File: src/rtl/ins_mem_pkg.sv
// Instruction memory package: word/address widths, the instruction field
// layout used to assemble the boot program, and the boot program image.
package ins_mem_pkg;

    localparam int INS_W      = 16;
    localparam int INS_ADDR_W = 16;

    localparam logic [INS_W-1:0] NOP = 16'h0000;

    // Instruction layout: [15:12] opcode, [11:8] destination, [7:0] immediate/mode
    localparam int OP_W  = 4;
    localparam int REG_W = 4;
    localparam int IMM_W = 8;

    localparam logic [OP_W-1:0] OP_LDI = 4'h1;
    localparam logic [OP_W-1:0] OP_ADD = 4'h2;
    localparam logic [OP_W-1:0] OP_SUB = 4'h3;
    localparam logic [OP_W-1:0] OP_BNZ = 4'h8;
    localparam logic [OP_W-1:0] OP_JMP = 4'h9;
    localparam logic [OP_W-1:0] OP_HLT = 4'hF;

    function automatic logic [INS_W-1:0] mk_ins(
        input logic [OP_W-1:0]  op,
        input logic [REG_W-1:0] rd,
        input logic [IMM_W-1:0] imm
    );
        return {op, rd, imm};
    endfunction

    localparam int PROG_LEN = 12;

    localparam logic [INS_W-1:0] PROG_IMAGE [PROG_LEN] = '{
        mk_ins(OP_LDI, 4'd1, 8'h0A),
        mk_ins(OP_LDI, 4'd2, 8'h03),
        mk_ins(OP_ADD, 4'd1, 8'h12),
        mk_ins(OP_SUB, 4'd2, 8'h21),
        mk_ins(OP_LDI, 4'd3, 8'h55),
        mk_ins(OP_ADD, 4'd3, 8'h31),
        mk_ins(OP_BNZ, 4'd2, 8'h02),
        mk_ins(OP_LDI, 4'd4, 8'hC0),
        mk_ins(OP_ADD, 4'd4, 8'h43),
        mk_ins(OP_SUB, 4'd4, 8'h41),
        mk_ins(OP_JMP, 4'd0, 8'h00),
        mk_ins(OP_HLT, 4'd0, 8'hFF)
    };

    // Boot word at a given index; anything past the program is a NOP.
    function automatic logic [INS_W-1:0] image_word(input int idx);
        logic [INS_W-1:0] w;
        w = NOP;
        if ((idx >= 0) && (idx < PROG_LEN)) begin
            w = PROG_IMAGE[idx];
        end else begin
            w = NOP;
        end
        return w;
    endfunction

endpackage

File: src/rtl/ins_fetch_mem_if.sv
// Fetch-side request/response bus of the instruction memory.
// master = fetch/decode side, slave = instruction memory.
interface ins_fetch_mem_if
    import ins_mem_pkg::*;
#(
    parameter int DATA_W = INS_W,
    parameter int ADDR_W = INS_ADDR_W
);
    logic              req_valid;
    logic              req_ready;
    logic [ADDR_W-1:0] req_addr;
    logic              rsp_valid;
    logic              rsp_ready;
    logic [DATA_W-1:0] rsp_data;
    logic [ADDR_W-1:0] rsp_addr;
    logic              rsp_err;

    modport master (
        output req_valid, req_addr, rsp_ready,
        input  req_ready, rsp_valid, rsp_data, rsp_addr, rsp_err
    );

    modport slave (
        input  req_valid, req_addr, rsp_ready,
        output req_ready, rsp_valid, rsp_data, rsp_addr, rsp_err
    );
endinterface

File: src/rtl/ins_mem_fifo.sv
// First-word-fall-through synchronous FIFO with occupancy count.
// Push and pop may happen together at any occupancy, including full.
// clr empties the queue synchronously and wins over push/pop.
module ins_mem_fifo
    import ins_mem_pkg::*;
#(
    parameter int W     = 8,
    parameter int DEPTH = 3,
    parameter int CNT_W = $clog2(DEPTH + 1)
) (
    input  logic             clk,
    input  logic             rst,
    input  logic             clr,
    input  logic             push,
    input  logic [W-1:0]     din,
    input  logic             pop,
    output logic [W-1:0]     dout,
    output logic             valid,
    output logic [CNT_W-1:0] count
);

    localparam int PTR_W = (DEPTH > 1) ? $clog2(DEPTH) : 1;
    localparam logic [PTR_W-1:0] LAST_C = PTR_W'(DEPTH - 1);
    localparam logic [CNT_W-1:0] FULL_C = CNT_W'(DEPTH);

    logic [W-1:0]     buf_r [DEPTH];
    logic [PTR_W-1:0] wr_ptr_r;
    logic [PTR_W-1:0] rd_ptr_r;
    logic [CNT_W-1:0] count_r;
    logic             empty_s;
    logic             full_s;
    logic             do_push_s;
    logic             do_pop_s;

    function automatic logic [PTR_W-1:0] ptr_inc(input logic [PTR_W-1:0] p);
        return (p == LAST_C) ? {PTR_W{1'b0}} : (p + PTR_W'(1'b1));
    endfunction

    // Decide which ends of the queue move this cycle
    always_comb begin
        empty_s   = (count_r == {CNT_W{1'b0}});
        full_s    = (count_r == FULL_C);
        do_pop_s  = pop & ~empty_s;
        do_push_s = push & (~full_s | do_pop_s);
    end

    // Pointer and occupancy bookkeeping
    always_ff @(posedge clk or posedge rst) begin
        if (rst) begin
            wr_ptr_r <= {PTR_W{1'b0}};
            rd_ptr_r <= {PTR_W{1'b0}};
            count_r  <= {CNT_W{1'b0}};
        end else if (clr) begin
            wr_ptr_r <= {PTR_W{1'b0}};
            rd_ptr_r <= {PTR_W{1'b0}};
            count_r  <= {CNT_W{1'b0}};
        end else begin
            if (do_push_s) begin
                wr_ptr_r <= ptr_inc(wr_ptr_r);
            end
            if (do_pop_s) begin
                rd_ptr_r <= ptr_inc(rd_ptr_r);
            end
            case ({do_push_s, do_pop_s})
                2'b10:   count_r <= count_r + CNT_W'(1'b1);
                2'b01:   count_r <= count_r - CNT_W'(1'b1);
                default: count_r <= count_r;
            endcase
        end
    end

    // Entry storage; never read while empty, so it needs no reset
    always_ff @(posedge clk) begin
        if (do_push_s && !clr) begin
            buf_r[wr_ptr_r] <= din;
        end
    end

    assign dout  = empty_s ? {W{1'b0}} : buf_r[rd_ptr_r];
    assign valid = ~empty_s;
    assign count = count_r;

endmodule

File: src/rtl/ins_fetch_mem.sv
// Instruction memory with a valid/ready fetch port, a one-cycle read stage
// and a response FIFO so decode can stall without losing fetched words.
// Out-of-range addresses return a zero word flagged with rsp_err; flush
// discards the in-flight read and every queued response.
// Optional feature macro: INS_MEM_LOAD_EN adds the ld_* program-load port;
// without it the array is the read-only PROG_IMAGE.
module ins_fetch_mem
    import ins_mem_pkg::*;
#(
    parameter int DATA_W    = INS_W,
    parameter int ADDR_W    = INS_ADDR_W,
    parameter int DEPTH     = 16,
    parameter int OUT_DEPTH = 3
) (
    input  logic              clk,
    input  logic              rst,
    input  logic              flush,
`ifdef INS_MEM_LOAD_EN
    input  logic              ld_en,
    input  logic [ADDR_W-1:0] ld_addr,
    input  logic [DATA_W-1:0] ld_data,
`endif
    ins_fetch_mem_if.slave    bus
);

    localparam int CNT_W = $clog2(OUT_DEPTH + 1);
    localparam int ENT_W = DATA_W + ADDR_W + 1;
    localparam logic [ADDR_W:0]  DEPTH_C     = (ADDR_W + 1)'(DEPTH);
    localparam logic [CNT_W:0]   OUT_DEPTH_C = (CNT_W + 1)'(OUT_DEPTH);

    logic              rd_in_range_s;
    logic [DATA_W-1:0] rd_data_s;
    logic              req_ready_s;
    logic              accept_s;
    logic [CNT_W:0]    credit_used_s;
    logic [CNT_W-1:0]  fifo_count_s;
    logic [ENT_W-1:0]  fifo_dout_s;
    logic              fifo_valid_s;

    logic              s1_valid_r;
    logic [ADDR_W-1:0] s1_addr_r;
    logic [DATA_W-1:0] s1_data_r;
    logic              s1_err_r;

`ifdef INS_MEM_LOAD_EN
    localparam int IDX_W = (DEPTH > 1) ? $clog2(DEPTH) : 1;

    typedef logic [DATA_W-1:0] mem_t [DEPTH];

    function automatic mem_t boot_image();
        mem_t m;
        for (int i = 0; i < DEPTH; i++) begin
            m[i] = DATA_W'(image_word(i));
        end
        return m;
    endfunction

    // Writable array, seeded with the boot program and not touched by reset
    mem_t mem_r = boot_image();

    // Program-load write; addresses beyond the array are dropped
    always_ff @(posedge clk) begin
        if (ld_en && ({1'b0, ld_addr} < DEPTH_C)) begin
            mem_r[ld_addr[IDX_W-1:0]] <= ld_data;
        end
    end
`endif

    // Array lookup for the presented address, compared on all address bits
    always_comb begin
        rd_in_range_s = ({1'b0, bus.req_addr} < DEPTH_C);
        rd_data_s     = {DATA_W{1'b0}};
        if (rd_in_range_s) begin
`ifdef INS_MEM_LOAD_EN
            rd_data_s = mem_r[bus.req_addr[IDX_W-1:0]];
`else
            rd_data_s = DATA_W'(image_word(int'(bus.req_addr)));
`endif
        end else begin
            rd_data_s = {DATA_W{1'b0}};
        end
    end

    // Credit check: a request is taken only if its word is sure of a FIFO slot
    always_comb begin
        credit_used_s = {1'b0, fifo_count_s} + {{CNT_W{1'b0}}, s1_valid_r};
        req_ready_s   = 1'b0;
        if (flush) begin
            req_ready_s = 1'b0;
        end else begin
            req_ready_s = (credit_used_s < OUT_DEPTH_C);
        end
    end

    assign accept_s      = bus.req_valid & req_ready_s;
    assign bus.req_ready = req_ready_s;

    // Read stage: capture the looked-up word; drains into the FIFO every cycle
    always_ff @(posedge clk or posedge rst) begin
        if (rst) begin
            s1_valid_r <= 1'b0;
            s1_addr_r  <= {ADDR_W{1'b0}};
            s1_data_r  <= {DATA_W{1'b0}};
            s1_err_r   <= 1'b0;
        end else if (flush) begin
            s1_valid_r <= 1'b0;
        end else begin
            s1_valid_r <= accept_s;
            if (accept_s) begin
                s1_addr_r <= bus.req_addr;
                s1_data_r <= rd_data_s;
                s1_err_r  <= ~rd_in_range_s;
            end
        end
    end

    ins_mem_fifo #(
        .W     (ENT_W),
        .DEPTH (OUT_DEPTH),
        .CNT_W (CNT_W)
    ) u_rsp_fifo (
        .clk   (clk),
        .rst   (rst),
        .clr   (flush),
        .push  (s1_valid_r),
        .din   ({s1_err_r, s1_addr_r, s1_data_r}),
        .pop   (bus.rsp_ready),
        .dout  (fifo_dout_s),
        .valid (fifo_valid_s),
        .count (fifo_count_s)
    );

    assign bus.rsp_valid = fifo_valid_s;
    assign {bus.rsp_err, bus.rsp_addr, bus.rsp_data} = fifo_dout_s;

endmodule
File: src/flat_wrapper.sv
// flat-port wrapper written by rule: the top's interface ports become plain ports
module ins_fetch_mem_flat import ins_mem_pkg::*;
#(
    parameter int DATA_W    = INS_W,
    parameter int ADDR_W    = INS_ADDR_W,
    parameter int DEPTH     = 16,
    parameter int OUT_DEPTH = 3
)
  (clk, rst, flush, bus_req_valid, bus_req_addr, bus_rsp_ready, bus_req_ready, bus_rsp_valid, bus_rsp_data, bus_rsp_addr, bus_rsp_err);
  ins_fetch_mem_if #(.DATA_W(DATA_W), .ADDR_W(ADDR_W)) bus_i ();
  input  logic clk;
  input  logic rst;
  input  logic flush;
  input wire logic [$bits(bus_i.req_valid)-1:0] bus_req_valid;
  input wire logic [$bits(bus_i.req_addr)-1:0] bus_req_addr;
  input wire logic [$bits(bus_i.rsp_ready)-1:0] bus_rsp_ready;
  output wire logic [$bits(bus_i.req_ready)-1:0] bus_req_ready;
  output wire logic [$bits(bus_i.rsp_valid)-1:0] bus_rsp_valid;
  output wire logic [$bits(bus_i.rsp_data)-1:0] bus_rsp_data;
  output wire logic [$bits(bus_i.rsp_addr)-1:0] bus_rsp_addr;
  output wire logic [$bits(bus_i.rsp_err)-1:0] bus_rsp_err;
  assign bus_i.req_valid = bus_req_valid;
  assign bus_i.req_addr = bus_req_addr;
  assign bus_i.rsp_ready = bus_rsp_ready;
  assign bus_req_ready = bus_i.req_ready;
  assign bus_rsp_valid = bus_i.rsp_valid;
  assign bus_rsp_data = bus_i.rsp_data;
  assign bus_rsp_addr = bus_i.rsp_addr;
  assign bus_rsp_err = bus_i.rsp_err;
  ins_fetch_mem #(.DATA_W(DATA_W), .ADDR_W(ADDR_W), .DEPTH(DEPTH), .OUT_DEPTH(OUT_DEPTH)) u_core (.clk(clk), .rst(rst), .flush(flush), .bus(bus_i));
endmodule
File: config.mk
export PLATFORM = asap7
export DESIGN_NAME = ins_fetch_mem_flat
export DESIGN_NICKNAME = d
export VERILOG_FILES = /design/src/rtl/ins_mem_pkg.sv /design/src/rtl/ins_fetch_mem_if.sv /design/src/rtl/ins_mem_fifo.sv /design/src/rtl/ins_fetch_mem.sv /design/src/flat_wrapper.sv
export SDC_FILE = /design/constraint.sdc
export NUM_CORES = 1
export LEC_CHECK = 0
export BUFFER_PORTS_ARGS = -buffer_cell BUFx3_ASAP7_75t_R
export CAP_MARGIN = 20
export CORE_ASPECT_RATIO = 1.1
export CORE_MARGIN = 1
export CORE_UTILIZATION = 60
export CORNER = WC
export DETAILED_ROUTE_END_ITERATION = 7
export PLACE_DENSITY_LB_ADDON = 0.2
export SETUP_SLACK_MARGIN = 15.0
export SYNTH_ARGS = -nofsm -noshare
export SYNTH_HDL_FRONTEND = slang
export SYNTH_SLANG_ARGS = --single-unit
File: constraint.sdc
# times in ps, capacitances in fF
create_clock -name clk -period 420 [get_ports clk]
set_input_delay 21 -clock clk [delete_from_list [all_inputs] [get_ports clk]]
set_output_delay 21 -clock clk [all_outputs]
set_load 1 [all_outputs]
# Word-level counts from Yosys, hierarchy flattened
# Memory sizes are Yosys's and may differ from the RTL's.
# Cells that the tools add are included.
# totals
register_bits,40
mem_bits_ro,256
mem_count,2
output_inout_bits,35
ramBits,99
wordCells,56
# classes
n_mux,17
bitwise_logic,9
n_reduce_logical,7
add_sub_neg,5
magnitude_cmp,4
eq_ne,5
# memory_table
name,depth,word_bits,read_ports,rd_ports_with_merged_regs,write_ports,line_no,source
(no name shown),16,16,1,0,0,ins_mem_pkg.sv:52,w = PROG_IMAGE[idx];
u_core.u_rsp_fifo.buf_r,3,33,1,0,1,ins_mem_fifo.sv:26,logic [W-1:0] buf_r [DEPTH];
# ops
cell,n
2-to-1 mux 16 bit,4
2-to-1 mux 33 bit,1
>= comparator 32 x 5 -> 1 bit (second input constant),1
inverter 16 -> 32 bit,1
less-than comparator 16 x 4 -> 1 bit (second input constant),1
less-than comparator 16 x 5 -> 1 bit (second input constant),1
2-to-1 mux 2 bit,7
== test 2 bit (second input constant),4
adder 2 x 1 -> 2 bit (second input constant),3
2-to-1 mux 1 bit,4
inverter 1 bit,4
one-hot mux 2 bit (2 select lines),1
nonzero test 2 bit,2
adder 2 x 1 -> 3 bit,1
AND 1 bit,3
less-than comparator 3 x 2 -> 1 bit (second input constant),1
nonzero test 3 bit,1
== test 2 x 1 -> 1 bit (second input constant),1
logical NOT 2 bit,1
AND reduction 2 bit,1
subtractor 2 x 1 -> 2 bit (second input constant),1
logical AND 1 bit,1
logical NOT 1 bit,1
bitwise OR 1 bit,1

# Longest topological paths before layout
# Gate-level depths: netlist of the first run.
# depth
ltp_word,8
mapped_depth,7
ltp_nobuf,4

# By module
# From an unflattened synthesis of the first run, not the netlist that was laid out.
# unflattened
cells_unflattened,726
area_unflattened_um2,95.134
# by_module_without_submodules
mod,n_inst,cells_per_inst,area_each_um2
ins_mem_fifo,1,546,69.984
ins_fetch_mem,1,180,25.150

# Worst setup path after synthesis of the first run
# No wires, ideal clock.
# synth_path
path_kind,register to register
startpoint,"reg u_core.u_rsp_fifo.count_r[1], in the netlist u_core.u_rsp_fifo.count[1]"
endpoint,reg u_core.s1_data_r[13]
required_time_ps,379.9
arrival_ps,343.0
period_less_slack_ps,383.1
stages_incl_launch_ff,8
setup_slack_ps,36.9
cell_sequence,DFFASRHQNx1 BUFx6f AOI21x1 OR3x1 BUFx6f OR4x1 BUFx6f OAI22x1
# synth_via
elab_chain_cells,5
# synth_lines
element,line_no,source
start: declaration,ins_mem_fifo.sv:29,logic [CNT_W-1:0] count_r;
start signal: assignment,ins_mem_fifo.sv:52,count_r <= {CNT_W{1'b0}};
start signal: assignment,ins_mem_fifo.sv:56,count_r <= {CNT_W{1'b0}};
start signal: assignment,ins_mem_fifo.sv:65,2'b10: count_r <= count_r + CNT_W'(1'b1);
adder 2 x 1 -> 3 bit,ins_fetch_mem.sv:86,"credit_used_s = {1'b0, fifo_count_s} + {{CNT_W{1'b0}}, s1_valid_r};"
less-than comparator 3 x 2 -> 1 bit,ins_fetch_mem.sv:91,req_ready_s = (credit_used_s < OUT_DEPTH_C);
2-to-1 mux 1 bit,ins_fetch_mem.sv:88,if (flush) begin
AND 1 bit,ins_fetch_mem.sv:95,assign accept_s = bus.req_valid & req_ready_s;
AND reduction 2 bit (no line),n/a,
end signal: assignment,ins_fetch_mem.sv:103,s1_data_r <= {DATA_W{1'b0}};
end signal: assignment,ins_fetch_mem.sv:111,s1_data_r <= rd_data_s;
end: declaration,ins_fetch_mem.sv:42,logic [DATA_W-1:0] s1_data_r;
# No other way between the ends.
# A chain may end at the register's enable or synchronous reset.

# Final worst setup path of the first run
# layout_path
startpoint,"reg u_core.u_rsp_fifo.count_r[0], in the netlist u_core.u_rsp_fifo.count[0]"
endpoint,mem u_core.u_rsp_fifo.buf_r[1][21] in the netlist's numbering
# layout_via
elab_chain_cells,8
# layout_lines
element,line_no,source
logical NOT 2 bit,ins_mem_fifo.sv:41,empty_s = (count_r == {CNT_W{1'b0}});
inverter 1 bit,ins_mem_fifo.sv:43,do_pop_s = pop & ~empty_s;
AND 1 bit,ins_mem_fifo.sv:43,
bitwise OR 1 bit *,ins_mem_fifo.sv:44,do_push_s = push & (~full_s | do_pop_s);
AND 1 bit *,ins_mem_fifo.sv:44,
logical AND 1 bit *,ins_mem_fifo.sv:74,if (do_push_s && !clr) begin
2-to-1 mux 1 bit *,ins_mem_fifo.sv:74,
2-to-1 mux 1 bit (implied by the code) *,ins_mem_fifo.sv:75,buf_r[wr_ptr_r] <= din;
end: declaration,ins_mem_fifo.sv:26,
# Mark *: on every way between the ends. The rest lies on a longest branch, timed or not.

==> impl_metrics.yaml, run 1 <==
critical_path:
  cp.arrival_ps: 557
  path_depth: 8
  crit_end: "u_core.u_rsp_fifo.buf_r[1][21]"
  crit_start: "u_core.u_rsp_fifo.count[0]"
  end_kind: "flop"
  crit_slowest_cell: "OR5x1"
  path_buf_inv: 4
  path_max_fanout: 6
  worstSetupStartpointType: "flop"
  worstPathRequired_ps: 517
  crit_family: "simple AND/OR/NAND/NOR gates"
  path_class: "flop to flop"
  r2r_end: "u_core.u_rsp_fifo.buf_r[1][21]"
  rr_worst_depth: 8
  reg2reg_from: "u_core.u_rsp_fifo.count[0]"
  max_stage_delay_ps: 109
  r2r_setup_slack_ps: -40
  path_cells: "BUFx3 -> BUFx6f -> NOR3x2 -> OR5x1 -> BUFx3 -> BUFx6f -> AND2x4 -> AOI21x1"
synthesis:
  synth_seq_cells: 135
  synth_comb_area_leader: "compound AO/OA/AOI/OAI gates"
  avgSynthCellArea_um2: 0.139
  synthCells: 683
  synthAdderAreaFrac_pct: 0
  synthSimpleGateAreaFrac_pct: 21.1
  ys_seq_area_share_pct: 45.1
  synth_xor_area_share_pct: 0.169
  synth_top_area_share_pct: 29.5
  synth_warnings: 1
  ys_top_cells_by_area: "DFFHQNx1 30%, DFFASRHQNx1 16%, AOI21x1 12%, AND2x2 9.2%, OA21x2 6.1%"
  synth_top_area_cell: "DFFHQNx1"
  synth.most_common_cell: "AOI21x1"
  synth_compound_area_share_pct: 26.7
  synth_area_um2: 94.9
  synth_flop_cell: "DFFHQNx1"
  yosys-top-cells-count: "101 x AOI21x1, 100 x AND2x2, 96 x DFFHQNx1"
  synth-async-reset-ratio_pct: 28.9
  synth_cell_type_count: 31
power_and_ir_drop:
  p_comb_share_pct: 21.3
  max-vdd-ir-drop_mv: 3.00
  p_int_uw: 688
  leakage_uw: 1.66
  p_sw_uw: 240
  power.share.switching_pct: 25.8
  clockPowerShare_pct: 34.5
  p_seq_share_pct: 44.2
  p_total_uw: 929
  p_per_area_nw_per_um2: 7650
routing:
  postRouteAntennaNets: 0
  first_iter_violations: 109
  vias: 7164
  wl_per_cell_um: 2.28
  viasPerCell: 7.26
  drc: 0
  dr.pass1.iters: 4
  routed_wirelength_mm: 2.26
timing:
  final.setup.worst_slack_ps: -39.6
  relSlewSlack_pct: 45.8
  slew_viol_final: 0
  grt_setup_unrepaired: "yes"
  tightest_slew_ps: 173
  period_needed_ps: 460
  final-setup-viol-count: 85
  fin_skew_ps: 7.83
  setup_tns_ps: -1813
  min_period_over_period_pct: 109
  max_freq_mhz: 2180
  finalHoldViolCount: 0
place:
  place_congestion: 0.548
  port_buffers: 54
  place_hpwl_mm: 1.23
  dpl_cell_area_um2: 102
  dp_slack_ps: 19.5
global_routing:
  grt-ovfl-total: 0
  grt_pass1_wl_mm: 3.26
  grt_pass1_vias: 6622
  use_m4_pct: 2.67
  grt_util_m3_pct: 26.3
  grt-busiest-layer: "M2"
  track_usage_pct: 12.2
  grt_max_degree: 25
  grt_use_m2_pct: 26.4
floorplan:
  start_util_pct: 61.3
  ioPinCount: 56
  die-width_um: 14.0
  rows: 48
  die_y_um: 15.2
  coreArea_um2: 155
  dieArea_um2: 212
final_layout:
  fin_area_um2: 122
  area_delta_synth_final_pct: 28.1
  nets: 899
  layout-drive-gt1-share_pct: 48.6
  fin_util_pct: 78.6
  insertedDiodeCount: 0
clock_tree:
  cts.path.max_buffers: 2
  cts_buffers: 17
  clk_pin_slew_ps: 22
  clk_latency_ps: 124
  cts.sink_count: 135
  htree_num_levels: 4
  cts_tree: "built"
  cts_root_buf: "BUFx4"
min_path:
  hold_class: "input port to flop"
flow_run:
  maxCapViolCount: 0
status:
  violations: "negative setup slack"
  status: "finished, violations left"
[power by group through the flow]
stage	logic (uW)	clock network, uW	registers [uW]
floorplan	144	0	410
global placement	164	0	414
detailed placement	167	0	415
CTS	181	321	407
global route	207	331	414
finish	198	320	410
[stage by stage]
step / instances / hold WS [ps]
6_report: 987 / 8.52
5_1_grt: 987 / 7.51
4_1_cts: 956 / 2.33
3_5_place_dp: 845 / 55.7
3_3_place_gp: 845 / 55.3
2_1_floorplan: 721 / 35.8
[state kept, by name, summed over array words and instances (netlist names)]
register / flops
u_core.u_rsp_fifo.buf_r: 96
u_core.s1_addr_r: 16
u_core.s1_data_r: 15
u_core.u_rsp_fifo.count: 2
u_core.u_rsp_fifo.rd_ptr_r: 2
u_core.u_rsp_fifo.wr_ptr_r: 2
u_core.s1_err_r: 1
u_core.s1_valid_r: 1
[tightest hold or removal path: cells and delay by family]
| kind | cells | cell delay, ps |
|---|---|---|
| compound gates | 1 | 18 |
| buf+inv | 4 | 113 |
[layout by cell type (no fill, tap or decap), types with 2 or more instances in the layout]
master,Yosys,final
AND5x1,2,2
AO21x1,11,11
AND2x4,0,12
BUFx4f,2,5
INVx1,46,45
AND3x1,4,4
NAND2x2,0,10
OAI22x1,14,14
BUFx3,7,69
DFFHQNx1,96,96
OAI21x1,2,2
NOR2x1,38,37
OA211x2,34,34
OR5x1,5,5
TIEHIx1,1,39
BUFx10,0,22
BUFx2,39,76
OA21x2,57,57
OR2x2,3,3
BUFx12f,0,11
AND2x2,100,88
NAND2x1,54,44
DFFASRHQNx1,39,39
INVx3,0,4
OR4x1,7,7
OR3x1,7,6
AOI21x1,101,101
BUFx6f,5,31
AND4x1,2,2
BUFx4,0,4
[cells by family after synthesis]
kind of cell	Yosys count
AOI/OAI and AO/OA	222
xor gates and xnor gates	1
buffers and inverters	100
DFF	135
other	2
and+or+nand+nor	223
[layer usage]
layer | wire [um] | share of wire, %
M2 | 724 | 32
M3 | 1200 | 53
M4 | 264 | 12
M5 | 63 | 2.8
M6 | 0 | 0
M7 | 0 | 0
[worst min-delay path by stage]
stage,start,end,cells past startpoint
finish,flush,u_core.u_rsp_fifo.wr_ptr_r[0],5
global route,flush,u_core.u_rsp_fifo.wr_ptr_r[0],5
CTS,flush,u_core.u_rsp_fifo.wr_ptr_r[0],5
detailed placement,flush,u_core.u_rsp_fifo.count[1],2
global placement,flush,u_core.u_rsp_fifo.count[1],2
floorplan,bus_req_addr[13],u_core.s1_addr_r[13],1
[layout make-up]
| type | instances | area [um^2] |
|---|---|---|
| multi-input combinational | 446 | 46.9 |
| sequential | 135 | 42.8 |
| fill | 656 | 33.2 |
| timing repair buffer | 191 | 19.6 |
| clock buffer | 28 | 5.28 |
| tap | 96 | 2.80 |
| inverter | 47 | 2.11 |
| tie | 40 | 1.75 |
| clock inverter | 4 | 0.292 |
[timing repair]
| item | 4_1_cts | 5_1_grt |
|---|---|---|
| setup endpoints to repair | 44 | 137 |
| hold buffers | 63 | 0 |
| resized for setup | 44 | 100 |
| pin swaps | 4 | 11 |
| setup buffers | 9 | 19 |
| hold endpoints to repair | 63 | 0 |
| cloned | 7 | 13 |
No activity file was read; power rests on OpenSTA's default activity.
==> run 2: changes to the inputs <==
--- a/config.mk
+++ b/config.mk
@@ -12,7 +12,7 @@
 export CORE_UTILIZATION = 60
 export CORNER = WC
 export DETAILED_ROUTE_END_ITERATION = 7
-export PLACE_DENSITY_LB_ADDON = 0.2
+export PLACE_DENSITY_LB_ADDON = 0.12
 export SETUP_SLACK_MARGIN = 15.0
 export SYNTH_ARGS = -nofsm -noshare
 export SYNTH_HDL_FRONTEND = slang
==> impl_metrics.yaml, run 2 (synthesized netlist as in run 1, its figures left out) <==
critical_path:
  cp.arrival_ps: 429
  worstPathRequired_ps: 399
  path_cells: "BUFx6f -> BUFx6f -> NAND2x1 -> OA211x2 -> OA21x2 -> BUFx3"
  path_max_fanout: 8
  crit_slowest_cell: "DFFASRHQNx1"
  worstSetupStartpointType: "flop"
  crit_family: "buffers and inverters"
  end_kind: "output port"
  max_stage_delay_ps: 86
  crit_top_cell: "BUFx6f"
  path_class: "flop to output port"
  path_buf_inv: 3
timing:
  max_freq_mhz: 2220
  fin_hold_ws_ps: 8.44
  fin_skew_ps: 7.78
  period_needed_ps: 450
  tightest_slew_ps: 278
  final-setup-viol-count: 32
  relSlewSlack_pct: 13.2
  slew_viol_final: 0
  final.setup.worst_slack_ps: -30.4
  min_period_over_period_pct: 107
  finalHoldViolCount: 0
  grt_setup_unrepaired: "yes"
clock_tree:
  cts_root_buf: "BUFx4"
  clk_latency_ps: 123
  cts_tree: "built"
  cts.path.max_buffers: 2
  htree_num_levels: 4
  clk_pin_slew_ps: 22
  cts_buffers: 17
  cts.sink_count: 135
final_layout:
  multi_input_comb_area_um2: 45.8
  fill_cells: 739
  final_cell_mix: "101 x AOI21x1, 100 x AND2x2, 96 x DFFHQNx1"
  area_delta_synth_final_pct: 22.2
  fin_area_um2: 116
  largest_registers: "u_core.u_rsp_fifo.buf_r: 96 flops, u_core.s1_addr_r: 16 flops, u_core.s1_data_r: 15 flops"
  layout-drive-gt1-share_pct: 45.9
  nets: 871
  largest_reg_flops: 96
  insertedDiodeCount: 0
  seqCellArea_um2: 42.8
  layout_commonest_cell: "AOI21x1"
  regMostFlops: "u_core.u_rsp_fifo.buf_r"
floorplan:
  ioPinCount: 56
  start_util_pct: 61.3
  coreArea_um2: 155
  die_y_um: 15.2
  die-width_um: 14.0
  rows: 48
  dieArea_um2: 212
power_and_ir_drop:
  max-vdd-ir-drop_mv: 2.61
  p_total_uw: 886
  leakage_uw: 1.51
  p_per_area_nw_per_um2: 7640
flow_run:
  maxCapViolCount: 0
place:
  dpl_cell_area_um2: 102
  port_buffers: 54
  place_hpwl_mm: 1.22
  place_congestion: 0.545
routing:
  viasPerCell: 7.26
  wl_per_cell_um: 2.21
  vias: 6960
  dr.pass1.iters: 4
  drc: 0
  routed_wirelength_mm: 2.12
  postRouteAntennaNets: 0
  first_iter_violations: 127
global_routing:
  grt_pass1_vias: 6385
  track_usage_pct: 11.9
  grt_max_degree: 40
  grt_pass1_wl_mm: 3.17
  grt-ovfl-total: 0
status:
  violations: "negative setup slack"
  status: "finished, violations left"
min_path:
  hold_class: "input port to flop"
## run 2: cell count changes in the layout (fill, tap and decap cells not counted), moves of 6 or more
cell,change
BUFx6f,-16
AND2x2,+12
AND2x4,-12
NAND2x1,+9
NAND2x2,-9
BUFx3,-6
## run 2: area by class of cell
type | instances | share of cell area (%)
tap | 96 | 2.41
clock inverter | 6 | 0.377
timing repair buffer | 163 | 13.6
tie | 40 | 1.51
sequential | 135 | 36.9
clock buffer | 26 | 4.00
inverter | 47 | 1.80
multi-input combinational | 446 | 39.5
## run 2: where the power goes
group	switching (uW)	internal, uW
sequential	42.1	365
clock	115	178
combinational	75.1	108
total	233	652
## run 2: worst paths after layout
| kind | cells after the start | from | slack, ps | to |
|---|---|---|---|---|
| worst min-delay path | 5 | flush | 8 | u_core.u_rsp_fifo.wr_ptr_r[0] |
| worst max register to register | 6 | u_core.u_rsp_fifo.count[0] | 7 | u_core.s1_data_r[9] |
| worst max-delay path | 6 | u_core.u_rsp_fifo.rd_ptr_r[0] | -30 | bus_rsp_data[2] |
| min in group asynchronous | 4 | rst | 17 | u_core.s1_data_r[13] |
| worst min register to register | 1 | u_core.u_rsp_fifo.buf_r[2][3] | 79 | u_core.u_rsp_fifo.buf_r[2][3] |
| max in group asynchronous | 4 | rst | 332 | u_core.u_rsp_fifo.rd_ptr_r[1] |
## run 2: routing by layer
metal,vias up,track usage (%),routed length [um]
M7,-,0,0
M6,0,0,0
M5,0,3.49,56
M4,63,3.10,249
M3,497,26.1,1120
M2,3824,25.1,694
M1,2576,-,-
## run 2: per-stage QoR
| stage | cells | utilization (%) | setup TNS (ps) | setup slack (ps) |
|---|---|---|---|---|
| final | 959 | 75.0 | -846 | -30.4 |
| after global routing | 959 | 75.0 | -1289 | -44.3 |
| after detailed placement | 843 | 66.1 | 0 | 23.4 |
| after CTS | 946 | 73.7 | -805 | -29.4 |
| after floorplan | 721 | - | 0 | 36.9 |
| after global placement | 843 | 66.1 | 0 | 31.9 |
## run 2: worst min-delay path: cells and delay by family
kind / cells / cell delay, ps
AO/OA/AOI/OAI: 1 / 19
buffers and inverters: 4 / 112
## run 2: timing repair
item | in CTS | in global routing
setup endpoints to repair | 33 | 113
resized for setup | 32 | 31
hold endpoints to repair | 78 | 0
setup buffers | 5 | 8
hold buffers | 61 | 0
pin swaps | 1 | 7
gates cloned | 5 | 6
==> run 3: changes to the inputs <==
--- a/config.mk
+++ b/config.mk
@@ -13,6 +13,7 @@
 export CORNER = WC
 export DETAILED_ROUTE_END_ITERATION = 7
 export PLACE_DENSITY_LB_ADDON = 0.12
+export RECOVER_POWER = 100
 export SETUP_SLACK_MARGIN = 15.0
 export SYNTH_ARGS = -nofsm -noshare
 export SYNTH_HDL_FRONTEND = slang
==> impl_metrics.yaml, run 3 (synthesized netlist as in run 1, its figures left out) <==
global_routing:
  grt_pass1_wl_mm: 3.17
  grt_max_degree: 40
  track_usage_pct: 11.9
  grt_pass1_vias: 6385
  grt-ovfl-total: 0
routing:
  vias: 6931
  first_iter_violations: 131
  drc: 0
  wl_per_cell_um: 2.21
  viasPerCell: 7.23
  routed_wirelength_mm: 2.12
  dr.pass1.iters: 4
  postRouteAntennaNets: 0
floorplan:
  start_util_pct: 61.3
  die_y_um: 15.2
  die-width_um: 14.0
  rows: 48
  dieArea_um2: 212
  coreArea_um2: 155
  ioPinCount: 56
timing:
  final.setup.worst_slack_ps: -28.9
  tightest_slew_ps: 548
  max_freq_mhz: 2230
  fin_skew_ps: 7.80
  relSlewSlack_pct: -71.4
  period_needed_ps: 449
  slew_viol_final: 40
  setup_tns_ps: -940
  grt_setup_unrepaired: "yes"
  final-setup-viol-count: 51
  min_period_over_period_pct: 107
  finalHoldViolCount: 0
final_layout:
  insertedDiodeCount: 0
  layout-drive-gt1-share_pct: 45.7
  largest_registers: "u_core.u_rsp_fifo.buf_r: 96 flops, u_core.s1_addr_r: 16 flops, u_core.s1_data_r: 15 flops"
  layout_commonest_cell: "AOI21x1"
  regMostFlops: "u_core.u_rsp_fifo.buf_r"
  final_cell_mix: "101 x AOI21x1, 100 x AND2x2, 96 x DFFHQNx1"
  fin_util_pct: 74.5
  area_delta_synth_final_pct: 21.5
  fill_cells: 755
  largest_reg_flops: 96
  nets: 871
clock_tree:
  cts_root_buf: "BUFx4"
  cts.path.max_buffers: 2
  htree_num_levels: 4
  cts.sink_count: 135
  clk_pin_slew_ps: 21
  cts_buffers: 17
  clk_latency_ps: 123
  cts_tree: "built"
power_and_ir_drop:
  p_per_area_nw_per_um2: 7670
  p_total_uw: 885
  leakage_uw: 1.49
  max-vdd-ir-drop_mv: 2.61
critical_path:
  rr_worst_depth: 6
  crit_top_cell: "BUFx6f"
  worstPathRequired_ps: 399
  r2r_end: "u_core.s1_data_r[9]"
  path_max_fanout: 8
  crit_slowest_cell: "DFFASRHQNx1"
  path_class: "flop to output port"
  path_cells: "BUFx6f -> BUFx6f -> NAND2x1 -> OA211x2 -> OA21x2 -> BUFx3"
  reg2reg_from: "u_core.u_rsp_fifo.count[0]"
  cp.arrival_ps: 428
  max_stage_delay_ps: 86
  r2r_setup_slack_ps: -15
  worstSetupStartpointType: "flop"
  end_kind: "output port"
status:
  violations: "max-slew violations, negative setup slack"
  status: "finished, violations left"
min_path:
  hp-start: "flush"
  worstHoldPathCells: 5
  whs_endpoint: "u_core.u_rsp_fifo.wr_ptr_r[0]"
  hold_class: "input port to flop"
place:
  port_buffers: 54
  place_hpwl_mm: 1.22
  place_congestion: 0.545
  dp_slack_ps: 23.4
flow_run:
  maxCapViolCount: 0
[run 3: where the power goes]
group	internal (uW)	switching [uW]	leakage, uW
clock	178	116	0.0990
combinational	107	74.8	0.990
sequential	365	42.0	0.401
[run 3: metrics by stage]
step | instances | instance area [um^2] | hold slack, ps
2_1_floorplan | 721 | 96.5 | 35.8
3_3_place_gp | 843 | 102 | 55.8
3_5_place_dp | 843 | 102 | 55.4
4_1_cts | 946 | 114 | 4.84
5_1_grt | 959 | 115 | 7.36
6_report | 959 | 115 | 9.99
[run 3: critical path, delay by kind of cell (launching register included)]
kind                   cells  cell delay, ps
buffers and inverters      3             105
DFF                        1              86
and+or+nand+nor            1              17
AOI/OAI and AO/OA          2              93
[run 3: metal layers]
metal	up-vias	routed length [um]	GRT usage (%)
M7	-	0	0
M6	0	0	0
M5	0	55	3.49
M4	58	250	3.10
M3	485	1120	26.1
M2	3812	695	25.1
M1	2576	-	-
[run 3: cell type report]
cell class	instances	area (um^2)	area share (%)
inverter	47	2.07	1.80
clock inverter	6	0.437	0.380
multi-input combinational	446	45.6	39.6
clock buffer	26	4.64	4.02
tie	40	1.75	1.52
sequential	135	42.8	37.1
timing repair buffer	163	15.2	13.2
tap	96	2.80	2.43
[run 3: timing repair]
| action | in CTS | in global routing |
|---|---|---|
| endpoints found under the hold margin | 78 | 0 |
| cloned | 5 | 6 |
| endpoints found under the setup margin | 33 | 113 |
| setup buffers | 5 | 8 |
| hold buffers | 61 | 0 |
| gates resized for setup | 32 | 31 |
| pin swaps | 1 | 7 |
[run 3: worst max-delay path by stage]
| stage | from | to | slack, ps | depth (start not counted) |
|---|---|---|---|---|
| final | u_core.u_rsp_fifo.rd_ptr_r[0] | bus_rsp_data[2] | -29 | 6 |
| after global placement | u_core.u_rsp_fifo.count[0] | u_core.s1_addr_r[11] | 32 | 6 |
| after floorplan | u_core.u_rsp_fifo.count[1] | u_core.s1_data_r[13] | 37 | 7 |
| after global routing | u_core.u_rsp_fifo.rd_ptr_r[0] | bus_rsp_data[2] | -44 | 6 |
| after detailed placement | u_core.u_rsp_fifo.count[0] | u_core.s1_addr_r[14] | 23 | 6 |
| after CTS | u_core.u_rsp_fifo.rd_ptr_r[0] | bus_rsp_data[2] | -29 | 6 |
